$ cat src/rtl/speed_level_ctrl.sv
// Speed level controller: pause toggle plus up/down level stepping
// with optional wrap-around and held-button auto-repeat.
module speed_level_ctrl #(
    parameter int NUM_LEVELS    = 3,
    parameter int INIT_LEVEL    = 1,
    parameter bit WRAP          = 1'b0,
    parameter int REPEAT_CYCLES = 0,
    localparam int LVL_W = (NUM_LEVELS <= 2) ? 1 : $clog2(NUM_LEVELS)
) (
    input  logic             clk,
    input  logic             rst,
    input  logic             pause,
    input  logic             speedup,
    input  logic             speeddown,
    output logic [LVL_W-1:0] level,
    output logic             paused,
    output logic             changed,
    output logic             at_max,
    output logic             at_min
);

    localparam int RC_W = (REPEAT_CYCLES < 1) ? 1
                        : $clog2(REPEAT_CYCLES + 1);
    localparam logic [RC_W-1:0]  RC_LAST  = RC_W'(REPEAT_CYCLES - 1);
    localparam logic [LVL_W-1:0] LVL_MAX  = LVL_W'(NUM_LEVELS - 1);
    localparam logic [LVL_W-1:0] LVL_INIT = LVL_W'(INIT_LEVEL);
    localparam bit               REP_EN   = (REPEAT_CYCLES > 0);

    typedef enum logic {
        ST_RUN    = 1'b0,
        ST_PAUSED = 1'b1
    } state_t;

    state_t            r_state;
    state_t            w_state_nxt;
    logic [LVL_W-1:0]  r_level;
    logic [LVL_W-1:0]  w_level_nxt;
    logic [RC_W-1:0]   r_rep;
    logic [RC_W-1:0]   w_rep_nxt;
    logic              r_rep_act;
    logic              w_rep_act_nxt;
    logic              r_changed;
    logic              r_pause_prev;
    logic              r_up_prev;
    logic              r_dn_prev;
    logic              w_pause_rise;
    logic              w_up_rise;
    logic              w_dn_rise;
    logic              w_step_up;
    logic              w_step_dn;

    assign w_pause_rise = pause & ~r_pause_prev;
    assign w_up_rise    = speedup & ~r_up_prev;
    assign w_dn_rise    = speeddown & ~r_dn_prev;

    // r_rep_act marks a repeat run started by a real press, so a button
    // held through reset or pause never begins repeating on its own.
    always_comb begin
        w_state_nxt   = r_state;
        w_rep_nxt     = r_rep;
        w_rep_act_nxt = r_rep_act;
        w_step_up     = 1'b0;
        w_step_dn     = 1'b0;
        if (w_pause_rise) begin
            w_state_nxt   = (r_state == ST_RUN) ? ST_PAUSED : ST_RUN;
            w_rep_nxt     = '0;
            w_rep_act_nxt = 1'b0;
        end else if (r_state == ST_PAUSED) begin
            w_rep_nxt     = '0;
            w_rep_act_nxt = 1'b0;
        end else if (speedup && speeddown) begin
            w_rep_nxt     = '0;
            w_rep_act_nxt = 1'b0;
        end else if (w_up_rise || w_dn_rise) begin
            w_step_up     = w_up_rise;
            w_step_dn     = w_dn_rise;
            w_rep_nxt     = '0;
            w_rep_act_nxt = REP_EN;
        end else if ((speedup || speeddown) && r_rep_act) begin
            if (r_rep == RC_LAST) begin
                w_step_up = speedup;
                w_step_dn = speeddown;
                w_rep_nxt = '0;
            end else begin
                w_rep_nxt = r_rep + 1'b1;
            end
        end else begin
            w_rep_nxt     = '0;
            w_rep_act_nxt = 1'b0;
        end
    end

    always_comb begin
        w_level_nxt = r_level;
        unique case (1'b1)
            w_step_up: begin
                if (r_level == LVL_MAX) begin
                    w_level_nxt = WRAP ? '0 : r_level;
                end else begin
                    w_level_nxt = r_level + 1'b1;
                end
            end
            w_step_dn: begin
                if (r_level == '0) begin
                    w_level_nxt = WRAP ? LVL_MAX : r_level;
                end else begin
                    w_level_nxt = r_level - 1'b1;
                end
            end
            default: w_level_nxt = r_level;
        endcase
    end

    // Prev flops reset high: a button held through reset is not a press.
    always_ff @(posedge clk or posedge rst) begin
        if (rst) begin
            r_state      <= ST_RUN;
            r_level      <= LVL_INIT;
            r_rep        <= '0;
            r_rep_act    <= 1'b0;
            r_changed    <= 1'b0;
            r_pause_prev <= 1'b1;
            r_up_prev    <= 1'b1;
            r_dn_prev    <= 1'b1;
        end else begin
            r_state      <= w_state_nxt;
            r_level      <= w_level_nxt;
            r_rep        <= w_rep_nxt;
            r_rep_act    <= w_rep_act_nxt;
            r_changed    <= (w_level_nxt != r_level) ||
                            (w_state_nxt != r_state);
            r_pause_prev <= pause;
            r_up_prev    <= speedup;
            r_dn_prev    <= speeddown;
        end
    end

    assign level   = r_level;
    assign paused  = (r_state == ST_PAUSED);
    assign changed = r_changed;
    assign at_max  = (r_level == LVL_MAX);
    assign at_min  = (r_level == '0);

endmodule

$ cat config.mk
export PLATFORM = ihp-sg13g2
export DESIGN_NAME = speed_level_ctrl
export DESIGN_NICKNAME = d
export VERILOG_FILES = /design/src/rtl/speed_level_ctrl.sv
export SDC_FILE = /design/constraint.sdc
export NUM_CORES = 1
export LEC_CHECK = 0
export BUFFER_PORTS_ARGS = -buffer_cell sg13g2_buf_2
export CAP_MARGIN = 20
export CELL_PAD_IN_SITES_DETAIL_PLACEMENT = 1
export CELL_PAD_IN_SITES_GLOBAL_PLACEMENT = 2
export CORE_AREA = 18 18 81 84
export DETAILED_ROUTE_END_ITERATION = 10
export DIE_AREA = 0 0 99 102
export GPL_TIMING_DRIVEN = 0
export PLACE_DENSITY_LB_ADDON = 0.25
export SETUP_SLACK_MARGIN = 0.1
export SLEW_MARGIN = 40
export SYNTH_ARGS = -nofsm -noshare
export SYNTH_HDL_FRONTEND = slang
export SYNTH_SLANG_ARGS = --single-unit
$ cat constraint.sdc
create_clock -name clk -period 1.3 [get_ports clk]
set_input_delay 0.065 -clock clk [delete_from_list [all_inputs] [get_ports clk]]
set_output_delay 0.065 -clock clk [all_outputs]
set_load 0.01 [all_outputs]
After elaboration in Yosys (flattened, before gate mapping) --
Index checks and enable logic that the tools add are counted.
Word-level totals: flip-flop bits (word level) 9, bits in latches 0, RAM bits 0, memory bits (read-only) 0, input port bits 5, word-level logic and storage cells 55, memories 0
Cells by class: $add $sub $neg 3, $mul 0, divide/modulo/power cells 0, $lt $le $gt $ge 0, eq/ne operators 4, shifts and indexed selects 0, multiplexer cells 28, bitwise gates (word level) 6, reductions and logical operators 6
Operators with widths (count):
- 1-bit two-way mux | 25
- 5-bit inequality test, second input constant | 1
- 2-bit two-way mux | 2
- 2-bit case mux with 2 select lines | 1
- 1-bit bitwise AND | 3
- 1-bit logical OR | 3
- 1-bit NOT | 3
- 2-bit by 1-bit adder with 2-bit output, second input constant | 1
- 2-bit equality test, second input constant | 1
- 1-bit logical AND | 2
- 2-bit zero test | 1
- 2-bit inequality test | 1
- 2-bit by 1-bit subtractor with 2-bit output, second input constant | 1
- 1-bit adder, second input constant | 1
- 1-bit inequality test | 1

Logic depth before layout (Yosys ltp) --
Gate-level depths: netlist (run 1).
depth after elaboration 10, depth in mapped cells 4, mapped depth without buffers 4

Worst setup path after synthesis (run 1) --
No wires, ideal clock.
path type register to register, start register r_state (netlist: paused), end register r_level[1] (netlist: level[1]), setup time 0.138 ns, data arrival time 0.630 ns, data required time 1.162 ns, setup slack 0.532 ns, stages on the path, launching flop included 5, buffers on the path 0, path through dfrbpq_1 -> a21o_1 -> nor4_1 -> nor2_1 -> a221oi_1
Between the ends: cells in the longest elaborated chain, start to end 3, elaborated cells between the ends (all ways) 5, those cells by class 5 x mux
Ends and longest elaborated chain:
- from (decl) | RTL line 34 | state_t r_state;
- from (signal assigned) | RTL line 126 | r_state <= w_state_nxt;
- 1-bit two-way mux | RTL line 68 | end else if (r_state == ST_PAUSED) begin
- 1-bit two-way mux | RTL line 64 | if (w_pause_rise) begin
- 2-bit case mux with 2 select lines * | RTL line 95 | unique case (1'b1)
- named net w_level_nxt[1] | RTL line 37 | logic [LVL_W-1:0] w_level_nxt;
- to (signal assigned) | RTL line 127 | r_level <= w_level_nxt;
- to (decl) | RTL line 36 | logic [LVL_W-1:0] r_level;
Mark *: on every way through the listed nets, which the timed path passes. The rest lies on a longest branch. A chain may end at the register's enable or synchronous reset.

Final worst setup path (run 1) --
Ends and elaborated chain as after synthesis.

==> results.md, run 1 <==
* Result of the run: complete, no violations
* Worst path top cell family by delay: simple AND/OR/NAND/NOR gates
* Maximum fanout along the worst path at 3
* Crit Path Class: register to register
* Number of antenna violations at the first check in global routing at 0
* Maximum ir drop on the vdd rail at 3.62 mV
* Count of cells along the worst register-to-register path at 4
* Sw Ratio at 0.263
* Worst slack on hold paths at 0.0324 ns
* Maximum number of pins on one net before global-route repair at 8
* Part of the total power dissipated in the clock network at 0.148
* Shortest period the worst path allows at 0.843 ns
* Sum Neg Setup Slack at 0 ns
* Nets at 52
* Chip Width at 99 µm
* Fraction of power consumed by sequential logic at 0.583
* Share of layout cells above drive strength 1 at 0.304
* Unique masters post-synth at 15
* Aggregate global routing overflow at 0
* Count of cells resized by post-cts repair at 0
* Overall die area at 10,100 µm²
* Std-Cell Core Area at 4010 µm²
* CP endpoint kind: register
* Metal4 WL post-DR at 0 µm
* Setup skew after layout at 0.00422 ns
* Post-synthesis net count at 37
* Routed via count at 249
* Total count of max-transition violations in the final report at 0
* Quantity of hold-fixing buffers added after cts at 0
* Critical path launch point type: register
* IO Pins at 11
* Maximum level of the CTS H-tree at 1
* Library cell contributing the largest single delay on the critical path: sg13g2_dfrbpq_1
* Mean instance size in the synthesized netlist at 17.7 µm²
* Total global routing track utilization at 0.0179
* Count of nets left with antenna violations after detail routing at 0
* Summed instance area of the synthesized netlist at 566 µm²
* Number of tap cells added at floorplan at 0
* Tightest slew margin relative to the limit at 0.919
* Fill cell count at 315
* Post-Route WL at 1130 µm
* Metal3 routed WL at 553 µm
* Cell count after synthesis at 32
* Count of TritonRoute iterations in the first routing pass at 2
* DRC at 0
* Postcts setup bufs at 0
* Register-to-register path setup slack at 0.46 ns
* Buffers & Inverters on Critical Path at 0
* Actual slew at the worst max-slew pin at 0.204 ns
* RR Endpoint: level[1]$_DFF_PP0_
* Number of port buffers at 10
* Yosys synthesis warning count at 1
* TritonCTS clock tree: built
* Worst-path cell chain: a21o_1 -> nor4_1 -> nor2_1 -> a221oi_1
* Required time worst endpoint at 1.31 ns
* Clock insertion delay at the later pin of the skew report at 0.15 ns
* Number of max-fanout violations in the final report at 0
* Number of buffers on the longest clock path at 2
* Leakage at 0.204 µW
* Net switching power at 176 µW
* Cell type contributing the most total cell area after synthesis: sg13g2_dfrbpq_1
* Delay of the slowest cell on the worst path at 0.20 ns
* Worst-case hold path end point: r_pause_prev$_DFF_PP1_
* DRT Metal2 WL at 576 µm
* Reg clk slew, reported paths at 0.05 ns
* Power density relative to cell area at 971 nW/µm²
* Area of all placed cells without fillers at 689 µm²
* Final GP Congestion at 0.470
* Wire length of the first global-routing pass at 1790 µm
* Via-to-Cell Ratio at 5.41
* Placed Instance Area at 657 µm²
* Biggest area contributors in the synthesized netlist: sg13g2_dfrbpq_1 61%, sg13g2_inv_1 6.7%, sg13g2_a221oi_1 5.1%
* Combinational Power Share at 0.269
* Final worst-path cycle share at 0.648
* Cells on Worst Hold Path at 2
* Area overhead of the layout relative to synthesis at 21.8%
* Worst R2R Start: paused$_DFF_PP0_
* Number of violations reported at the end of detailed-routing iteration 0 at 22
* Beginning of the worst hold path: pause
* Data arrival time of the worst path at 0.86 ns
* Number of standard-cell rows in the floorplan at 17
* Via count of the first global-routing pass at 283
* Die Y at 102 µm
* Class of the tightest hold or removal check: primary input to register
* Starting density of the core at 0.141
* Sequential cell area fraction in the yosys report at 0.606
* Endpoints failing setup at 0
* Cell chosen for the clock root: sg13g2_buf_2
* Achievable frequency at 1.19 GHz
* Diode count at 0
* Count of clock tree sinks at 7
* Inserted Clock Buffers at 3
* Internal power at 493 µW
* Number of max-capacitance violations reported at 0
* Area fraction of the dominant cell type after synthesis at 0.606
* Final Hold Violating Endpoints at 0
* Number of synthesized register bits at 7
* Overall power at 670 µW
* RSZ-0062 raised after global routing: false
* Post-detailed-route wirelength per cell at 24.5 µm
-- sequential cells by signal, indices dropped and copies added, names as in the netlist --
| signal | count |
|---|---|
| changed | 1 |
| level | 2 |
| paused | 1 |
| r_dn_prev | 1 |
| r_pause_prev | 1 |
| r_up_prev | 1 |
-- how the worst max path moves through the flow --
stage,start,end,depth (start not counted)
final,paused$_DFF_PP0_,level[1]$_DFF_PP0_,4
after global routing,paused$_DFF_PP0_,level[1]$_DFF_PP0_,4
after CTS,paused$_DFF_PP0_,level[1]$_DFF_PP0_,4
after detailed placement,paused$_DFF_PP0_,level[0]$_DFF_PP1_,4
after global placement,paused$_DFF_PP0_,level[0]$_DFF_PP1_,4
after floorplan,paused$_DFF_PP0_,level[1]$_DFF_PP0_,4
-- cells in the final DEF (no fill, tap or decap), types with 2 or more instances in the layout --
master | netlist | final
sg13g2_buf_2 | 0 | 13
sg13g2_dfrbpq_1 | 7 | 7
sg13g2_a221oi_1 | 2 | 2
sg13g2_o21ai_1 | 2 | 2
sg13g2_inv_1 | 7 | 8
sg13g2_nand2_1 | 3 | 3
sg13g2_nor3_1 | 2 | 2
-- power by group through the flow --
| stage | Combinational, µW | Clock [µW] | Sequential [µW] |
|---|---|---|---|
| after floorplan | 93.2 | 0 | 394 |
| after global placement | 185 | 0 | 397 |
| after detailed placement | 185 | 0 | 396 |
| after CTS | 186 | 104 | 393 |
| after global routing | 201 | 114 | 400 |
| final | 180 | 99.1 | 391 |
-- cells in the mapped netlist --
master / number
sg13g2_nor3_1: 2
sg13g2_xnor2_1: 1
sg13g2_nand2_1: 3
sg13g2_dfrbpq_1: 7
sg13g2_nor2_1: 1
sg13g2_nor2b_1: 1
sg13g2_o21ai_1: 2
sg13g2_a221oi_1: 2
sg13g2_inv_1: 7
sg13g2_nor3_2: 1
sg13g2_a21o_1: 1
sg13g2_nand2b_1: 1
sg13g2_a21oi_1: 1
sg13g2_and2_1: 1
sg13g2_nor4_1: 1
-- metrics by stage --
step | util | setup slack (ns) | instances
floorplan | - | 0.532 | 32
global placement | 0.164 | 0.454 | 42
detailed placement | 0.164 | 0.433 | 42
CTS | 0.172 | 0.425 | 46
global route | 0.172 | 0.359 | 46
finish | 0.172 | 0.457 | 46
-- area by class of cell --
| type | count | area, µm² | area share |
|---|---|---|---|
| multi-input cells | 18 | 185 | 0.268 |
| clock inverters | 1 | 5.44 | 0.00789 |
| flip-flops and latches | 7 | 343 | 0.497 |
| inverters | 7 | 38.1 | 0.0553 |
| repair buffers | 10 | 90.7 | 0.132 |
| clock buffers | 3 | 27.2 | 0.0395 |
-- routing by layer --
metal / track usage / up-vias / share of wire
Metal4: 0 / 0 / 0
Metal1: - / 138 / -
Metal5: 0 / - / 0
Metal3: 0.0338 / 0 / 0.49
Metal2: 0.0381 / 111 / 0.51
-- cells by family (layout without fill, tap and decap cells) --
| family | Yosys count | count (layout) | share of synthesized area |
|---|---|---|---|
| AND/OR/NAND/NOR | 11 | 11 | 0.179 |
| AO/OA/AOI/OAI | 6 | 6 | 0.122 |
| XOR/XNOR | 1 | 1 | 0.0256 |
| buffers and inverters | 7 | 21 | 0.0673 |
| flip-flops | 7 | 7 | 0.606 |
Power figures use the tool's default switching activity.
==> run 2: changes to the inputs <==
==> constraint.sdc (replaced) <==
create_clock -name clk -period 0.85 [get_ports clk]
set_input_delay 0.0425 -clock clk [delete_from_list [all_inputs] [get_ports clk]]
set_output_delay 0.0425 -clock clk [all_outputs]
set_load 0.01 [all_outputs]
==> run 2 against run 1 <==
  * Final cell count rose by 6.5%
  * Sequential cell count did not move
  * Clock power rose by 49%
  * Sequential power rose by 54%
  * Utilization rose by 1.4 points
  * Largest cell class unchanged
  * Largest power group unchanged
==> results.md, run 2 (synthesized netlist as in run 1, its figures left out) <==
* Number of placed instances, taps included at 42 (unchanged)
* Starting density of the core at 0.141 (unchanged)
* CP endpoint kind: register
* Net switching power at 276 µW (+56%)
* IO Pins at 11 (unchanged)
* Die Y at 102 µm (unchanged)
* Delay of the slowest cell on the worst path at 0.19 ns (about the same)
* Shortest period the worst path allows at 0.804 ns (-0.0393 ns)
* Fill cell count at 320 (+1.6%)
* Worst slack on hold paths at 0.0335 ns (+0.00109 ns)
* Wire length of the first global-routing pass at 1840 µm (+2.9%)
* Number of violations reported at the end of detailed-routing iteration 0 at 10 (-55%)
* Class of the tightest hold or removal check: primary input to register
* Actual slew at the worst max-slew pin at 0.198 ns (-0.00634 ns)
* Final worst-path cycle share at 0.945 (+0.297)
* Leakage at 0.200 µW (-2.0%)
* Endpoints failing setup at 0 (unchanged)
* RSZ-0062 raised after global routing: true
* Power density relative to cell area at 1420 nW/µm² (+46%)
* DRC at 0 (unchanged)
* Buffers & Inverters on Critical Path at 0 (unchanged)
* Number of antenna violations at the first check in global routing at 0 (unchanged)
* Setup skew after layout at 0.000417 ns (-0.00381 ns)
* Count of nets left with antenna violations after detail routing at 0 (unchanged)
* Overall die area at 10,100 µm² (unchanged)
* Number of standard-cell rows in the floorplan at 17 (unchanged)
* Fraction of power consumed by sequential logic at 0.573 (-0.010)
* Routed via count at 255 (+2.4%)
* Non-filler instance count after layout at 49 (+6.5%)
* Crit Path Class: register to register
* Via count of the first global-routing pass at 290 (+2.5%)
* Most common cell after layout, fill and taps aside: sg13g2_buf_2
* Reg clk slew, reported paths at 0.05 ns (about the same)
* Achievable frequency at 1.24 GHz (+4.9%)
* Overall power at 1050 µW (+57%)
* TritonCTS clock tree: built
* Metal3 layer usage reported by global route at 0.0338 (unchanged)
* Aggregate global routing overflow at 0 (unchanged)
* Via-to-Cell Ratio at 5.20 (-3.9%)
* Commonest cells after routing, fill and taps aside: 13 x sg13g2_buf_2, 8 x sg13g2_inv_1, 5 x sg13g2_dfrbpq_1
* Diode count at 0 (unchanged)
* Inserted Clock Buffers at 3 (unchanged)
* Library cell contributing the largest single delay on the critical path: sg13g2_dfrbpq_2
* Metal2 routing resource usage after global routing at 0.0395 (+0.00141)
* HPWL after detailed placement at 872 µm
* Maximum level of the CTS H-tree at 1 (unchanged)
* Clock insertion delay at the later pin of the skew report at 0.15 ns (about the same)
* Post-Route WL at 1100 µm (-2.4%)
* Maximum ir drop on the vdd rail at 2.31 mV (-36%)
* Number of tap cells added at floorplan at 0 (unchanged)
* Number of max-capacitance violations reported at 0 (unchanged)
* Worst path top cell family by delay: compound AO/OA/AOI/OAI gates
* Share of layout cells above drive strength 1 at 0.388 (+0.0834)
* Cell chosen for the clock root: sg13g2_buf_2
* Internal power at 779 µW (+58%)
* Sw Ratio at 0.261 (-0.00176)
* Number of max-fanout violations in the final report at 0 (unchanged)
* Final Hold Violating Endpoints at 0 (unchanged)
* Post-detailed-route wirelength per cell at 22.5 µm (-8.4%)
* Number of buffers on the longest clock path at 2 (unchanged)
* Chip Width at 99 µm (unchanged)
* Flip-flop count of the largest register, all copies and words added at 2 (unchanged)
* Nets at 55 (+5.8%)
* Utilization after layout at 0.186 (+0.0136)
* Area overhead of the layout relative to synthesis at 31.4%
* Std-Cell Core Area at 4010 µm² (unchanged)
* Tightest slew margin relative to the limit at 0.921 (+0.00253)
* Layer with the highest usage after global routing: Metal2
* Count of clock tree sinks at 7 (unchanged)
* Total global routing track utilization at 0.0183 (+0.000313)
* Total count of max-transition violations in the final report at 0 (unchanged)
* Worst-path cell chain: a21o_2 -> nor3_2 -> a21oi_1 -> o21ai_1
* Combinational Power Share at 0.286 (+0.017)
* Count of TritonRoute iterations in the first routing pass at 2 (unchanged)
* Result of the run: complete, no violations
* Data arrival time of the worst path at 0.83 ns (-0.03 ns)
* Part of the total power dissipated in the clock network at 0.141 (-0.007)
* Number of port buffers at 10 (unchanged)
* Final GP Congestion at 0.470 (about the same)
* Maximum number of pins on one net before global-route repair at 8 (unchanged)
* Critical path launch point type: register
* Metal4 Usage GRT at 0 (unchanged)
* Required time worst endpoint at 0.87 ns (-0.44 ns)
* Maximum fanout along the worst path at 5 (+2)
[run 2: changes by cell type in the layout (fill, tap and decap cells not counted)]
| cell | delta |
|---|---|
| sg13g2_dfrbpq_2 | +2 |
| sg13g2_buf_1 | +2 |
| sg13g2_dfrbpq_1 | -2 |
| sg13g2_dlygate4sd3_1 | +1 |
| sg13g2_a21o_2 | +1 |
| sg13g2_nor3_1 | -1 |
| sg13g2_nor3_2 | +1 |
| sg13g2_nor4_1 | -1 |
| sg13g2_a21o_1 | -1 |
| sg13g2_nor4_2 | +1 |
[run 2: path summary, 6_finish.rpt]
kind                                        to               start  slack (ns)  cells past startpoint
setup / recovery             changed$_DFF_PP0_    paused$_DFF_PP0_        0.05                      4
setup reg to reg             changed$_DFF_PP0_    paused$_DFF_PP0_        0.05                      4
max in group asynchronous    changed$_DFF_PP0_                 rst        0.58                      2
hold reg to reg             level[1]$_DFF_PP0_  level[0]$_DFF_PP1_        0.33                      1
hold / removal             r_up_prev$_DFF_PP1_             speedup        0.03                      2
min in group asynchronous   level[0]$_DFF_PP1_                 rst        0.25                      2
[run 2: repair_timing]
item,CTS,global route
setup buffers,2,0
setup endpoints to repair,3,4
hold endpoints to repair,0,1
pin swaps,5,0
resized for setup,2,2
gates cloned,0,0
hold buffers,0,1
[run 2: cell type report]
| type | count | area, µm² | share of cell area |
|---|---|---|---|
| Sequential cell | 7 | 347 | 0.466 |
| Multi-Input combinational cell | 18 | 205 | 0.276 |
| Timing Repair Buffer | 13 | 122 | 0.163 |
| Inverter | 7 | 38.1 | 0.0512 |
| Clock buffer | 3 | 27.2 | 0.0366 |
| Clock inverter | 1 | 5.44 | 0.00732 |
[run 2: worst register-to-register path, delay by kind of cell (launching register included)]
| family | cells | stage delay, ns |
|---|---|---|
| DFF | 1 | 0.19 |
| AOI/OAI and AO/OA | 3 | 0.35 |
| and+or+nand+nor | 1 | 0.14 |
[run 2: routing by layer]
layer   wire, µm  share of wire
Metal5         0              0
Metal4         0              0
Metal3       542           0.49
Metal2       559           0.51
[run 2: metrics by stage]
step	setup slack [ns]	area [µm²]	setup TNS (ns)
3_3_place_gp	0.0139	659	0
4_1_cts	0.0238	724	0
3_5_place_dp	0.0158	659	0
5_1_grt	-0.0237	744	-0.0372
2_1_floorplan	0.0972	568	0
6_report	0.0465	744	0
[run 2: power by group through the flow]
stage | clock network, µW | logic (µW) | registers [µW]
4_1_cts | 152 | 307 | 602
3_3_place_gp | 0 | 283 | 612
5_1_grt | 179 | 345 | 615
3_5_place_dp | 0 | 279 | 613
6_report | 148 | 302 | 604
2_1_floorplan | 0 | 143 | 607
